<file path="src/rtl/serial_sub_pkg.sv">
// Shared definitions for the bit-serial subtractor: FSM state encoding
// and the default operand width.
package serial_sub_pkg;

    typedef enum logic [1:0] {
        S_IDLE  = 2'd0,
        S_SHIFT = 2'd1,
        S_DONE  = 2'd2
    } state_t;

    localparam int SUB_WIDTH_DEF = 8;

endpackage

</file>
<file path="src/rtl/serial_subtractor_full_subtractor.sv">
// Combinational 1-bit full subtractor cell: diff = a - b - bin, with the
// borrow out raised when the subtraction needs to borrow from the next bit.
module full_subtractor (
    input  logic a,
    input  logic b,
    input  logic bin,
    output logic diff,
    output logic bout
);

    // Single-bit difference and borrow generation
    always_comb begin
        diff = a ^ b ^ bin;
        bout = (~a & b) | (~(a ^ b) & bin);
    end

endmodule

</file>
<file path="src/rtl/serial_subtractor.sv">
// Bit-serial unsigned subtractor: diff = a - b, LSB first, one bit per clock.
// Build option: define SERIAL_SUB_SAT_EN to publish diff as 0 whenever the
// final borrow is set (unsigned saturation); borrow_out is unaffected.
module serial_subtractor
    import serial_sub_pkg::*;
#(
    parameter int WIDTH = SUB_WIDTH_DEF
) (
    input  logic             clk,
    input  logic             rst,
    input  logic             start,
    input  logic [WIDTH-1:0] a,
    input  logic [WIDTH-1:0] b,
    output logic             ready,
    output logic             busy,
    output logic             done,
    output logic [WIDTH-1:0] diff,
    output logic             borrow_out
);

    localparam int CW = $clog2(WIDTH + 1);

    state_t           state_reg, state_next;
    logic [WIDTH-1:0] a_sh_reg, b_sh_reg, res_reg;
    logic [WIDTH-1:0] res_shift, res_pub;
    logic [WIDTH-1:0] diff_reg;
    logic [CW-1:0]    cnt_reg;
    logic             borrow_reg, borrow_out_reg;
    logic             cell_d, cell_bout;
    logic             accept, last_bit;

    // The design's only arithmetic: one cell fed by the operand LSBs
    full_subtractor u_cell (
        .a    (a_sh_reg[0]),
        .b    (b_sh_reg[0]),
        .bin  (borrow_reg),
        .diff (cell_d),
        .bout (cell_bout)
    );

    // Result register shifted right with the new difference bit entering at the MSB
    for (genvar gi = 0; gi < WIDTH; gi++) begin : g_res
        if (gi == WIDTH - 1) begin : g_msb
            assign res_shift[gi] = cell_d;
        end else begin : g_lo
            assign res_shift[gi] = res_reg[gi+1];
        end
    end

`ifdef SERIAL_SUB_SAT_EN
    assign res_pub = cell_bout ? '0 : res_shift;
`else
    assign res_pub = res_shift;
`endif

    assign last_bit = (cnt_reg == CW'(WIDTH - 1));
    assign accept   = ready & start;

    // State register
    always_ff @(posedge clk) begin
        if (rst) begin
            state_reg <= S_IDLE;
        end else begin
            state_reg <= state_next;
        end
    end

    // Next-state and handshake outputs
    always_comb begin
        state_next = state_reg;
        ready      = 1'b0;
        busy       = 1'b0;
        done       = 1'b0;
        case (state_reg)
            S_IDLE: begin
                ready = 1'b1;
                if (start) state_next = S_SHIFT;
            end
            S_SHIFT: begin
                busy = 1'b1;
                if (last_bit) state_next = S_DONE;
            end
            S_DONE: begin
                ready      = 1'b1;
                done       = 1'b1;
                state_next = start ? S_SHIFT : S_IDLE;
            end
            default: state_next = S_IDLE;
        endcase
    end

    // Serial datapath: load on accept, shift one bit per SHIFT cycle, publish on the last bit
    always_ff @(posedge clk) begin
        if (rst) begin
            a_sh_reg       <= '0;
            b_sh_reg       <= '0;
            res_reg        <= '0;
            borrow_reg     <= 1'b0;
            cnt_reg        <= '0;
            diff_reg       <= '0;
            borrow_out_reg <= 1'b0;
        end else if (accept) begin
            a_sh_reg   <= a;
            b_sh_reg   <= b;
            borrow_reg <= 1'b0;
            cnt_reg    <= '0;
        end else if (state_reg == S_SHIFT) begin
            a_sh_reg   <= a_sh_reg >> 1;
            b_sh_reg   <= b_sh_reg >> 1;
            res_reg    <= res_shift;
            borrow_reg <= cell_bout;
            cnt_reg    <= cnt_reg + CW'(1);
            if (last_bit) begin
                diff_reg       <= res_pub;
                borrow_out_reg <= cell_bout;
            end
        end
    end

    assign diff       = diff_reg;
    assign borrow_out = borrow_out_reg;

endmodule

</file>
<file path="config.mk">
export PLATFORM = asap7
export DESIGN_NAME = serial_subtractor
export DESIGN_NICKNAME = d
export VERILOG_FILES = /design/src/rtl/serial_sub_pkg.sv /design/src/rtl/serial_subtractor_full_subtractor.sv /design/src/rtl/serial_subtractor.sv
export SDC_FILE = /design/constraint.sdc
export NUM_CORES = 1
export LEC_CHECK = 0
export ABC_AREA = 1
export BUFFER_PORTS_ARGS = -buffer_cell BUFx2_ASAP7_75t_R
export CAP_MARGIN = 15
export CORE_MARGIN = 1.5
export CORE_UTILIZATION = 35
export CORNER = WC
export CTS_CLUSTER_DIAMETER = 30
export DETAILED_ROUTE_END_ITERATION = 10
export PLACE_DENSITY = 0.6
export SLEW_MARGIN = 20
export SYNTH_ARGS = -nofsm -noshare
export SYNTH_HDL_FRONTEND = slang
export SYNTH_SLANG_ARGS = --single-unit
</file>
<file path="constraint.sdc">
# times in ps, capacitances in fF
create_clock -name clk -period 680 [get_ports clk]
set_clock_uncertainty 15 [all_clocks]
set_input_delay 34 -clock clk [delete_from_list [all_inputs] [get_ports clk]]
set_output_delay 34 -clock clk [all_outputs]
set_load 2 [all_outputs]
</file>
# Yosys cells after proc, flatten, opt, wreduce, memory -nomap -nowiden
# Index checks and enable logic that the tools add are counted.
# W data, S select, Z words.
dict set report op_classes {
  addsub 1
  n_mul 0
  n_div 0
  n_lt_le_gt_ge 0
  n_eq_ne 5
  shift 0
  mux 11
  bitwise 9
  reduce_logical 7
}
# op n
set ops {}
lappend ops {{$mux W8} 4}
lappend ops {{$pmux W2 S3} 1}
lappend ops {{$add A4 B1 Y4 const B} 1}
lappend ops {{$eq A4 B3 Y1 const B} 1}
lappend ops {{$mux W1} 4}
lappend ops {{$mux W2} 2}
lappend ops {{$ne A2 B2 Y1 const B} 2}
lappend ops {{$reduce_and A2 Y1} 2}
lappend ops {{$reduce_or A2 Y1} 2}
lappend ops {{$and A1 B1 Y1} 3}
lappend ops {{$not A1 Y1} 3}
lappend ops {{$reduce_and A3 Y1} 1}
lappend ops {{$eq A2 B1 Y1 const B} 1}
lappend ops {{$eq A2 B2 Y1 const B} 1}
lappend ops {{$logic_not A2 Y1} 1}
lappend ops {{$reduce_bool A2 Y1} 1}
lappend ops {{$xor A1 B1 Y1} 2}
lappend ops {{$or A1 B1 Y1} 1}
dict set report word_totals {
  register_bits 40
  latchBits 0
  mem_bits_rw 0
  romBits 0
  in_bits 19
  out_inout_bits 12
  wordCells 41
  memories 0
}

# Longest topological paths before layout
# Gate-level depths: netlist of the first run.
dict set report logic_depth {
  depth_word 6
  mapped_depth 6
  mapped_depth_nobuf 5
}

# Hierarchy
# From an unflattened synthesis of the first run, not the netlist that was laid out.
dict set report hier_totals {
  cells_unflattened 212
  area_unflattened_um2 28.446
}
# module instances cells_each area_per_inst_um2
set by_module_without_submodules {}
lappend by_module_without_submodules {serial_subtractor 1 209 28.096}
lappend by_module_without_submodules {full_subtractor 1 3 0.350}

# Worst setup path before layout of the first run
# Ideal clock, no wire load.
dict set report synth_timing {
  path_type {reg-to-reg}
  from {register state_reg[0]}
  to {register b_sh_reg[7]}
  arrival_ps 307.0
  t_required_ps 635.0
  slack_ps 328.1
  path_stages_with_launch 7
  n_path_buf 1
  synth_period_minus_slack_ps 351.9
  cell_sequence {DFFHQNx1 > BUFx12f > INVx5 > NAND2x2 > NAND2x2 > OA21x2 > NOR2x2}
}
dict set report synth_via {
  elab_chain_cells 5
  elab_cells_between_ends 8
  cone_classes {eq/ne: 2; mux: 2; bitwise: 1; reduce/logical: 3}
}
# item line
set synth_rtl {}
lappend synth_rtl {{start, declared} serial_subtractor.sv:23} ;# state_t state_reg, state_next;
lappend synth_rtl {{start signal, assigned} serial_subtractor.sv:64} ;# state_reg <= state_next;
lappend synth_rtl {{$eq A2 B2 Y1 or $logic_not A2 Y1 (tied branches)} serial_subtractor.sv:74} ;# case (state_reg)
lappend synth_rtl {{$reduce_or A2 Y1 (no source line)} -}
lappend synth_rtl {{$mux W1} serial_subtractor.sv:74}
lappend synth_rtl {{$and A1 B1 Y1} serial_subtractor.sv:57} ;# assign accept = ready & start;
lappend synth_rtl {{$mux W8 or $reduce_bool A2 Y1 (tied branches)} -}
lappend synth_rtl {{end signal, assigned} serial_subtractor.sv:109} ;# b_sh_reg <= b_sh_reg >> 1;
lappend synth_rtl {{end, declared} serial_subtractor.sv:24} ;# logic [WIDTH-1:0] a_sh_reg, b_sh_reg, res_reg;
# Parallel ways exist; a longest one is shown, timed or not.
# A chain may end at the register's enable or synchronous reset.

# Final worst setup path of the first run
dict set report layout_timing {
  from {register state_reg[0]}
  to {register res_reg[6]}
}
dict set report layout_via {
  elab_chain_cells 6
  elab_cells_between_ends 8
  cone_classes {eq/ne: 2; mux: 1; bitwise: 2; reduce/logical: 3}
}
# item line
set layout_rtl {}
lappend layout_rtl {{$eq A2 B2 Y1 or $logic_not A2 Y1 (tied branches)} serial_subtractor.sv:74}
lappend layout_rtl {{$reduce_or A2 Y1 (no source line)} -}
lappend layout_rtl {{$mux W1} serial_subtractor.sv:74}
lappend layout_rtl {{$and A1 B1 Y1} serial_subtractor.sv:57}
lappend layout_rtl {{$not A1 Y1 (no source line)} -}
lappend layout_rtl {{$reduce_and A2 Y1 (no source line) *} -}
lappend layout_rtl {{end signal, assigned} serial_subtractor.sv:110} ;# res_reg <= res_shift;
lappend layout_rtl {{end, declared} serial_subtractor.sv:24}
# Mark *: on every way between the ends. The rest lies on a longest branch, timed or not.

==> run_results.csv, run 1 <==
group,metric,value,unit
setup_path,critical_path.most_common_cell,"OA21x2_ASAP7_75t_R",
place,placement.io_buffers,30,
timing,slew_violations,0,
grt,globalRoute.totalOverflow,0,
place,dpl.hpwl,341,um
clocking,cts_hold_buffers,25,
route,wl_per_cell,1.45,um
logic_synthesis,synth.distinct_cells,26,
worst_hold_path,worstHoldStart,"start",
clocking,clk_pin_slew_worst_paths,57,ps
setup_path,worst_path_largest_cell_delay,160,ps
place,gp_congestion,0.504,
power,combPwrFrac,18.8,%
clocking,clk_latency,80,ps
setup_path,crit_path_start_kind,"register",
route,drc,0,
power,switching_share,28.4,%
route,antenna_left,0,
worst_hold_path,holdPathStages,4,
power,clock_power_share,27.9,%
clocking,cts-buffers-inserted,5,
route,router_iterations_before_antenna_repair,2,
cells_and_area,number_of_inserted_diodes,0,
route,avgViaCountPerCell,5.81,
cells_and_area,finalInstanceArea,34.3,um^2
timing,fmax,2060,MHz
timing,finalSetupTns,0,ps
grt,gr-usage-all-layers,4.10,%
clocking,cts-htree-levels,2,
die,floorplan.core_area,80.4,um^2
timing,maxSlewHeadroom,34.7,%
setup_path,timing.reg2reg.worst_path_depth,4,
die,initial_utilization,35.9,%
grt,grt_start_max_net_pins,23,
grt,vias_in_the_first_global_route,1826,
cells_and_area,areaGrowthSynthToFinish,19.1,%
setup_path,r2r_end,"res_reg[6]",
clocking,tritoncts,"done",
setup_path,crit_slowest_cell,"DFFHQNx1_ASAP7_75t_R",
setup_path,crit_chain,"NOR2x2, BUFx2, OA21x2, OA21x2",
setup_path,end_kind,"register",
setup_path,r2r_slack,194,ps
clocking,cts_sinks,39,
cells_and_area,final_nets,282,
timing,finalHoldViolations,0,
logic_synthesis,syn-cell-area,28.8,um^2
logic_synthesis,synth_area_per_cell,0.137,um^2
setup_path,cp_data_required_time,723,ps
power,power.share.sequential,53.4,%
power,power-per-cell-area,3230,nW/um^2
power,irDropWorstVdd,873,uV
route,route.final.wire_length,476,um
die,floorplan.die_area,146,um^2
grt,grt_pass1_wl,794,um
timing,setup-violations-final,0,
clocking,cts.root.buffer_cell,"BUFx2_ASAP7_75t_R",
die,floorplan.die.height,12.1,um
route,initialDrtViolationCount,50,
power,net-switching-power,31.5,uW
cells_and_area,layout-drive-gt1-share,35.4,%
setup_path,critPathMaxFanout,17,
die,ioPinCount,31,
timing,finalWorstPathRequiredPeriod,486,ps
logic_synthesis,synthesis.yosys.warnings,1,
run_status,status,"finished, final reports clean",
power,p_leak,0.372,uW
timing,post-route-period-util,71.4,%
timing,worstMarginPinSlew,209,ps
job,timing.max_cap.violations,0,
die,rows,33,
logic_synthesis,yosysSeqAreaShare,39.5,%
route,vias,1913,
power,internal-power,79.2,uW
setup_path,critical_path_class,"register to register",
logic_synthesis,post_synth_inst_count,210,
clocking,cts-resized-gates,0,
setup_path,worst_ep_arrival_time,529,ps
logic_synthesis,ys_seq_elements,39,
timing,rsz0062_at_grt,"false",
worst_hold_path,min_delay_worst_endpoint,"b_sh_reg[3]",
die,floorplan.die.width,12.1,um
worst_hold_path,timing.hold.worst.class,"input port to register",
setup_path,reg2reg_start,"state_reg[0]",
logic_synthesis,syn_nets,230,
clocking,clockBufferDepth,2,
place,cell_area_after_placement,31.8,um^2
clocking,cts.repair_timing.setup_buffer_count,0,
[critical path, delay by kind of cell (launching register included)]
family / cells / cell delay [ps]
compound gates: 2 / 89
buf+inv: 1 / 104
flops: 1 / 160
simple gates: 1 / 93
[cells in the mapped netlist]
cell	count	area share, %
INVx1_ASAP7_75t_R	32	4.9
FAx1_ASAP7_75t_R	1	0.71
BUFx4f_ASAP7_75t_R	3	1.2
NOR3x1_ASAP7_75t_R	1	0.56
BUFx12f_ASAP7_75t_R	1	0.91
BUFx2_ASAP7_75t_R	3	0.76
AND2x6_ASAP7_75t_R	1	0.61
BUFx6f_ASAP7_75t_R	1	0.51
BUFx3_ASAP7_75t_R	4	1.2
NAND2x1_ASAP7_75t_R	15	4.6
AOI21x1_ASAP7_75t_R	18	7.3
AND2x2_ASAP7_75t_R	6	1.8
NOR2x1_ASAP7_75t_R	11	3.3
AND3x1_ASAP7_75t_R	9	2.7
OR3x1_ASAP7_75t_R	3	0.91
OA21x2_ASAP7_75t_R	14	5.0
OAI21x1_ASAP7_75t_R	21	8.5
AOI211x1_ASAP7_75t_R	2	1.2
NAND2x2_ASAP7_75t_R	3	1.5
NOR2x2_ASAP7_75t_R	3	1.5
AOI22x1_ASAP7_75t_R	3	1.5
AOI221x1_ASAP7_75t_R	6	4.2
INVx5_ASAP7_75t_R	1	0.35
NAND3x1_ASAP7_75t_R	8	4.5
DFFHQNx1_ASAP7_75t_R	39	39
AO21x1_ASAP7_75t_R	1	0.30
[logic make-up (layout without fill, tap and decap cells)]
family | Yosys count | count (layout) | share of synthesized area (%)
AOI/OAI and AO/OA | 65 | 65 | 28.0
adders and majority gates | 1 | 1 | 0.708
buffers and inverters | 45 | 98 | 9.81
DFF | 39 | 39 | 39.5
and+or+nand+nor | 60 | 60 | 22.0
[final cells by class]
cell class | instances | area (um^2)
Sequential cell | 39 | 11.4
Clock buffer | 7 | 0.685
Multi-Input combinational cell | 126 | 14.6
Fill cell | 389 | 46.0
Clock inverter | 1 | 0.0729
Tap cell | 66 | 1.92
Timing Repair Buffer | 57 | 4.16
Inverter | 33 | 1.50
[through the flow]
| stage | setup WS (ps) | power (uW) | cells | hold WS, ps | utilization, % |
|---|---|---|---|---|---|
| 3_5_place_dp | 198 | 80.7 | 296 | 56.2 | 39.5 |
| 5_1_grt | 181 | 115 | 329 | 3.94 | 42.7 |
| 3_3_place_gp | 209 | 80.7 | 296 | 56.3 | 39.5 |
| 4_1_cts | 190 | 112 | 329 | 4.08 | 42.7 |
| 2_1_floorplan | 328 | 78.8 | 210 | 27.0 | - |
| 6_report | 194 | 111 | 329 | 6.39 | 42.7 |
[power by group through the flow]
stage / combinational (uW) / sequential [uW] / clock (uW)
after CTS: 21.0 / 59.3 / 31.8
after detailed placement: 19.1 / 61.6 / 0
after floorplan: 17.8 / 61.1 / 0
after global routing: 22.0 / 59.5 / 33.1
after global placement: 19.1 / 61.6 / 0
final: 20.8 / 59.3 / 30.9
[cells in the final DEF (no fill, tap or decap), drive strengths merged]
cell / instances
BUF: 64
DFFHQN: 39
INV: 34
OAI21: 21
AOI21: 18
NAND2: 18
OA21: 14
NOR2: 14
AND3: 9
NAND3: 8
AND2: 7
AOI221: 6
OR3: 3
AOI22: 3
AOI211: 2
AO21: 1
NOR3: 1
FA: 1
[how the worst max path moves through the flow]
stage                      start  cells past startpoint          end
finish              state_reg[0]                      4   res_reg[6]
global placement    state_reg[0]                      4   res_reg[1]
detailed placement  state_reg[0]                      4   res_reg[1]
floorplan           state_reg[0]                      6  b_sh_reg[7]
CTS                 state_reg[0]                      4   res_reg[6]
global route        state_reg[0]                      4   res_reg[6]
[routing by layer]
metal | wire (um) | part of all wire, % | global-route usage (%) | vias to the layer above
M1 | - | - | - | 789
M2 | 208 | 44 | 9.16 | 1038
M3 | 217 | 46 | 7.71 | 70
M4 | 36 | 7.6 | 1.83 | 16
M5 | 13 | 2.7 | 1.38 | 0
M6 | 0 | 0 | 0 | 0
M7 | 0 | 0 | 0 | -
(Power assumes the default switching activity.)
==> inputs of run 2 (changes only) <==
--- a/config.mk
+++ b/config.mk
@@ -13,7 +13,7 @@
 export CORNER = WC
 export CTS_CLUSTER_DIAMETER = 30
 export DETAILED_ROUTE_END_ITERATION = 10
-export PLACE_DENSITY = 0.6
+export PLACE_DENSITY = 0.62
 export SLEW_MARGIN = 20
 export SYNTH_ARGS = -nofsm -noshare
 export SYNTH_HDL_FRONTEND = slang
==> constraint.sdc (replaced) <==
# times in ps, capacitances in fF
create_clock -name clk -period 390 [get_ports clk]
set_clock_uncertainty 15 [all_clocks]
set_input_delay 19.5 -clock clk [delete_from_list [all_inputs] [get_ports clk]]
set_output_delay 19.5 -clock clk [all_outputs]
set_load 2 [all_outputs]
==> run 2 against run 1 <==
Clock power is 77% higher. Power grew 80%. Sequential power grew 74%. Hold slack worse by 2.5 ps. Sequential cell count stayed put. Design area up 7.3%. Combinational power up 110%. Routed wire length grew 6.7%. Critical path type unchanged. Largest cell class unchanged. Highest routed layer unchanged.
==> run_results.csv, run 2 (synthesis results as in run 1) <==
group,metric,value,unit
place,dpl.hpwl,362,um
timing,post-route-period-util,95.5,%
job,timing.max_cap.violations,0,
clocking,cts_sinks,39,
place,place_inst,304,
timing,slew_violations,0,
clocking,cts-buffers-inserted,5,
grt,gr-usage-all-layers,4.40,%
setup_path,end_kind,"register",
power,irDropWorstVdd,1790,uV
route,wl_per_cell,1.42,um
clocking,clk_pin_slew_worst_paths,61,ps
cells_and_area,number_of_inserted_diodes,0,
setup_path,worst_ep_arrival_time,418,ps
route,drc,0,
place,gp_congestion,0.506,
clocking,cts-resized-gates,0,
cells_and_area,layout_common_cells,"86 x BUFx2_ASAP7_75t_R, 39 x DFFHQNx1_ASAP7_75t_R, 32 x INVx1_ASAP7_75t_R",
cells_and_area,mostFrequentLayoutCell,"BUFx2_ASAP7_75t_R",
timing,finalHoldViolations,0,
cells_and_area,areaGrowthSynthToFinish,27.8,%
timing,finalWorstPathRequiredPeriod,372,ps
die,initial_utilization,35.9,%
route,avgViaCountPerCell,5.48,
worst_hold_path,timing.hold.worst.class,"input port to register",
die,rows,33,
clocking,tritoncts,"done",
timing,finalSetupTns,0,ps
die,floorplan.die_area,146,um^2
cells_and_area,final_nets,312,
setup_path,reg2reg_start,"state_reg[0]",
setup_path,critical_path_class,"register to register",
route,vias,1969,
die,floorplan.die.height,12.1,um
power,p_leak,0.419,uW
route,router_iterations_before_antenna_repair,3,
route,initialDrtViolationCount,25,
grt,globalRoute.totalOverflow,0,
timing,rsz0062_at_grt,"false",
grt,vias_in_the_first_global_route,1957,
power,power-per-cell-area,5430,nW/um^2
cells_and_area,fillCellCount,411,
clocking,cts.root.buffer_cell,"BUFx2_ASAP7_75t_R",
route,antenna_left,0,
timing,worstMarginPinSlew,207,ps
route,route.final.wire_length,508,um
timing,fmax,2690,MHz
timing,setup-violations-final,0,
worst_hold_path,worstHoldStart,"b[0]",
grt,grt_start_max_net_pins,22,
cells_and_area,layout-drive-gt1-share,42.0,%
die,ioPinCount,31,
setup_path,crit_path_start_kind,"register",
setup_path,critPathMaxFanout,13,
cells_and_area,finalInstanceArea,36.8,um^2
timing,maxSlewHeadroom,35.4,%
grt,grt_pass1_wl,853,um
clocking,cts-htree-levels,2,
setup_path,cp_data_required_time,436,ps
die,floorplan.core_area,80.4,um^2
clocking,clk_latency,82,ps
place,cell_area_after_placement,32.6,um^2
cells_and_area,layout.cells.non_filler,359,
clocking,clockBufferDepth,2,
place,placement.io_buffers,30,
setup_path,setup.worst_path.start,"state_reg[0]",
die,floorplan.die.width,12.1,um
run_status,status,"finished, final reports clean",
run 2: per-layer routing:
| metal | routed length [um] | track usage (%) | vias up |
|---|---|---|---|
| M1 | - | - | 849 |
| M2 | 205 | 9.07 | 1031 |
| M3 | 244 | 8.97 | 75 |
| M4 | 49 | 2.34 | 14 |
| M5 | 9 | 1.02 | 0 |
| M6 | 0 | 0 | 0 |
| M7 | 0 | 0 | - |
run 2: path summary, 6_finish.rpt:
path,endpoint,slack [ps],depth (start not counted)
max,b_sh_reg[3],18,5
max reg2reg,b_sh_reg[3],18,5
min,b_sh_reg[0],4,5
min reg2reg,b_sh_reg[1],66,1
run 2: worst max-delay path: stages, from the launching register on:
cell                  delay [ps]
DFFHQNx1_ASAP7_75t_R         107
BUFx2_ASAP7_75t_R             60
AND2x6_ASAP7_75t_R            51
NOR2x2_ASAP7_75t_R            51
AO21x1_ASAP7_75t_R            51
NOR2x1_ASAP7_75t_R            16
run 2: where the power goes:
part           switching, uW  internal [uW]  total, uW
clock                   33.5           21.1       54.6
combinational           22.9           19.5       42.7
sequential              2.88           99.7        103
total                   59.2            140        200
run 2: layout make-up:
class / count / area (um^2) / share of cell area (%)
Timing Repair Buffer: 87 / 6.66 / 18.1
Clock inverter: 2 / 0.175 / 0.475
Tap cell: 66 / 1.92 / 5.23
Sequential cell: 39 / 11.4 / 30.9
Inverter: 33 / 1.50 / 4.08
Multi-Input combinational cell: 126 / 14.6 / 39.7
Clock buffer: 6 / 0.569 / 1.54
run 2: stage by stage:
step           setup slack (ps)  power (uW)  hold WS [ps]  util (%)
6_report                   17.7         200          3.85      45.8
2_1_floorplan              38.1         137          12.5         -
3_3_place_gp               28.2         142          42.5      40.5
4_1_cts                    10.2         200          1.25      45.4
3_5_place_dp               25.2         142          41.9      40.5
5_1_grt                    5.97         206          3.28      45.8
run 2: timing repair:
action | CTS | global route
setup buffers | 0 | 4
endpoints found under the setup margin | 0 | 1
hold endpoints to repair | 18 | 0
hold buffers | 43 | 0
==> inputs of run 3 (changes only) <==
--- a/config.mk
+++ b/config.mk
@@ -11,6 +11,7 @@
 export CORE_MARGIN = 1.5
 export CORE_UTILIZATION = 35
 export CORNER = WC
+export CTS_BUF_LIST = BUFx8_ASAP7_75t_R BUFx16f_ASAP7_75t_R
 export CTS_CLUSTER_DIAMETER = 30
 export DETAILED_ROUTE_END_ITERATION = 10
 export PLACE_DENSITY = 0.62
==> run 3 against run 2 <==
Clock power up 30%. Utilization fell by 2.0 points. Non-clock buffer count shrank 26. Routed wire length decreased by 4.5%. Final cell count fell by 7.2%. Highest routed layer unchanged. Critical path depth stayed put. First-iteration DRC count grew 24%. Register-to-register slack improved by 11 ps. Global-route usage fell by 0.19 points.
==> run_results.csv, run 3 (synthesis results as in run 1) <==
group,metric,value,unit
run_status,status,"finished, final reports clean",
grt,globalRoute.totalOverflow,0,
cells_and_area,layout-drive-gt1-share,36.3,%
die,floorplan.die.height,12.1,um
timing,setup_slack,28.7,ps
grt,gr-usage-all-layers,4.21,%
die,floorplan.die.width,12.1,um
grt,grt_start_max_net_pins,22,
power,p_total,213,uW
clocking,cts-buffers-inserted,5,
die,floorplan.core_area,80.4,um^2
route,drc,0,
timing,finalSetupTns,0,ps
power,irDropWorstVdd,1740,uV
clocking,cts_sinks,39,
setup_path,setup.worst_path.start,"state_reg[0]",
place,dpl.hpwl,362,um
timing,finalHoldViolations,0,
job,timing.max_cap.violations,0,
cells_and_area,final_nets,286,
grt,grt_pass1_wl,807,um
timing,maxSlewHeadroom,36.1,%
setup_path,end_kind,"register",
clocking,clk_latency,68,ps
timing,worstMarginPinSlew,204,ps
timing,rsz0062_at_grt,"false",
die,initial_utilization,35.9,%
die,rows,33,
power,clock_power_share,33.5,%
place,placement.io_buffers,30,
cells_and_area,areaGrowthSynthToFinish,22.2,%
setup_path,critical_path_class,"register to register",
clocking,cts-htree-levels,2,
clocking,clockBufferDepth,2,
place,placement_stage_worst_setup_slack,25.2,ps
route,vias,1841,
power,net-switching-power,59.0,uW
route,route.final.wire_length,485,um
route,wl_per_cell,1.46,um
setup_path,crit_chain,"BUFx2, AND2x6, NOR2x2, AO21x1, NOR2x1",
clocking,cts-resized-gates,0,
power,combPwrFrac,17.9,%
timing,fmax,2770,MHz
clocking,cts.repair_timing.setup_buffer_count,0,
route,initialDrtViolationCount,31,
route,router_iterations_before_antenna_repair,2,
worst_hold_path,worstHoldStart,"b[0]",
worst_hold_path,timing.hold.worst.class,"input port to register",
timing,finalWorstPathRequiredPeriod,361,ps
power,switching_share,27.7,%
grt,vias_in_the_first_global_route,1796,
cells_and_area,mostFrequentLayoutCell,"BUFx2_ASAP7_75t_R",
setup_path,critical_path.n_buffers_inverters,1,
power,power-per-cell-area,6050,nW/um^2
route,antenna_left,0,
place,place_inst,304,
clocking,tritoncts,"done",
place,gp_congestion,0.506,
power,p_leak,0.395,uW
setup_path,crit_family,"simple AND/OR/NAND/NOR gates",
timing,slew_violations,0,
die,floorplan.die_area,146,um^2
die,ioPinCount,31,
setup_path,critPathMaxFanout,13,
cells_and_area,layout_common_cells,"57 x BUFx2_ASAP7_75t_R, 39 x DFFHQNx1_ASAP7_75t_R, 32 x INVx1_ASAP7_75t_R",
setup_path,crit_path_start_kind,"register",
cells_and_area,fillCellCount,409,
setup_path,crit_slowest_cell,"DFFHQNx1_ASAP7_75t_R",
power,internal-power,154,uW
route,avgViaCountPerCell,5.53,
setup_path,cp_data_required_time,425,ps
timing,setup-violations-final,0,
setup_path,worst_ep_arrival_time,396,ps
setup_path,worst_path_largest_cell_delay,96,ps
timing,post-route-period-util,92.6,%
power,power.share.sequential,48.6,%
cells_and_area,layout.cells.non_filler,333,
setup_path,reg2reg_start,"state_reg[0]",
clocking,cts.root.buffer_cell,"BUFx8_ASAP7_75t_R",
cells_and_area,number_of_inserted_diodes,0,
clocking,clk_pin_slew_worst_paths,24,ps
-- run 3: cell count changes in the layout (fill, tap and decap cells not counted), sizes merged --
| cell | delta |
|---|---|
| BUF | -27 |
| INV | +1 |
-- run 3: worst paths after layout --
check,endpoint,slack [ps],cells after the start
worst min register to register,borrow_reg,72,1
worst max-delay path,b_sh_reg[3],29,5
worst max register to register,b_sh_reg[3],29,5
worst min-delay path,b_sh_reg[0],0.9,4
-- run 3: layout make-up --
type / count / area, um^2 / share of cell area [%]
multi-input combinational: 126 / 14.6 / 41.5
sequential: 39 / 11.4 / 32.3
timing repair buffer: 61 / 4.68 / 13.3
tap: 66 / 1.92 / 5.47
inverter: 33 / 1.50 / 4.27
clock buffer: 5 / 0.875 / 2.48
clock inverter: 3 / 0.233 / 0.663
-- run 3: worst reg2reg max path: cells and delay by family (launching register included) --
family	cells	stage delay (ps)
compound gates	1	53
buf+inv	1	60
flops	1	96
simple gates	3	120
-- run 3: timing repair --
action                                  4_1_cts  5_1_grt
hold buffers                                 21        0
endpoints found under the hold margin        16        0
endpoints found under the setup margin        0        0
-- run 3: metrics by stage --
step	area [um^2]	utilization (%)	hold slack [ps]
floorplan	28.8	-	12.5
global placement	32.6	40.5	42.5
detailed placement	32.6	40.5	41.9
CTS	35.2	43.8	0.306
global route	35.2	43.8	3.07
finish	35.2	43.8	0.882
-- run 3: layer usage --
layer / routed length [um] / GRT usage [%]
M5: 10 / 1.27
M7: 0 / 0
M2: 206 / 9.00
M4: 41 / 2.15
M6: 0 / 0
M3: 226 / 8.16
-- run 3: power groups by stage --
stage | clock network, uW | logic [uW] | registers, uW
floorplan | 0 | 30.8 | 106
global placement | 0 | 35.5 | 107
detailed placement | 0 | 35.8 | 107
CTS | 72.4 | 38.6 | 104
global route | 74.8 | 40.2 | 104
finish | 71.2 | 38.2 | 104
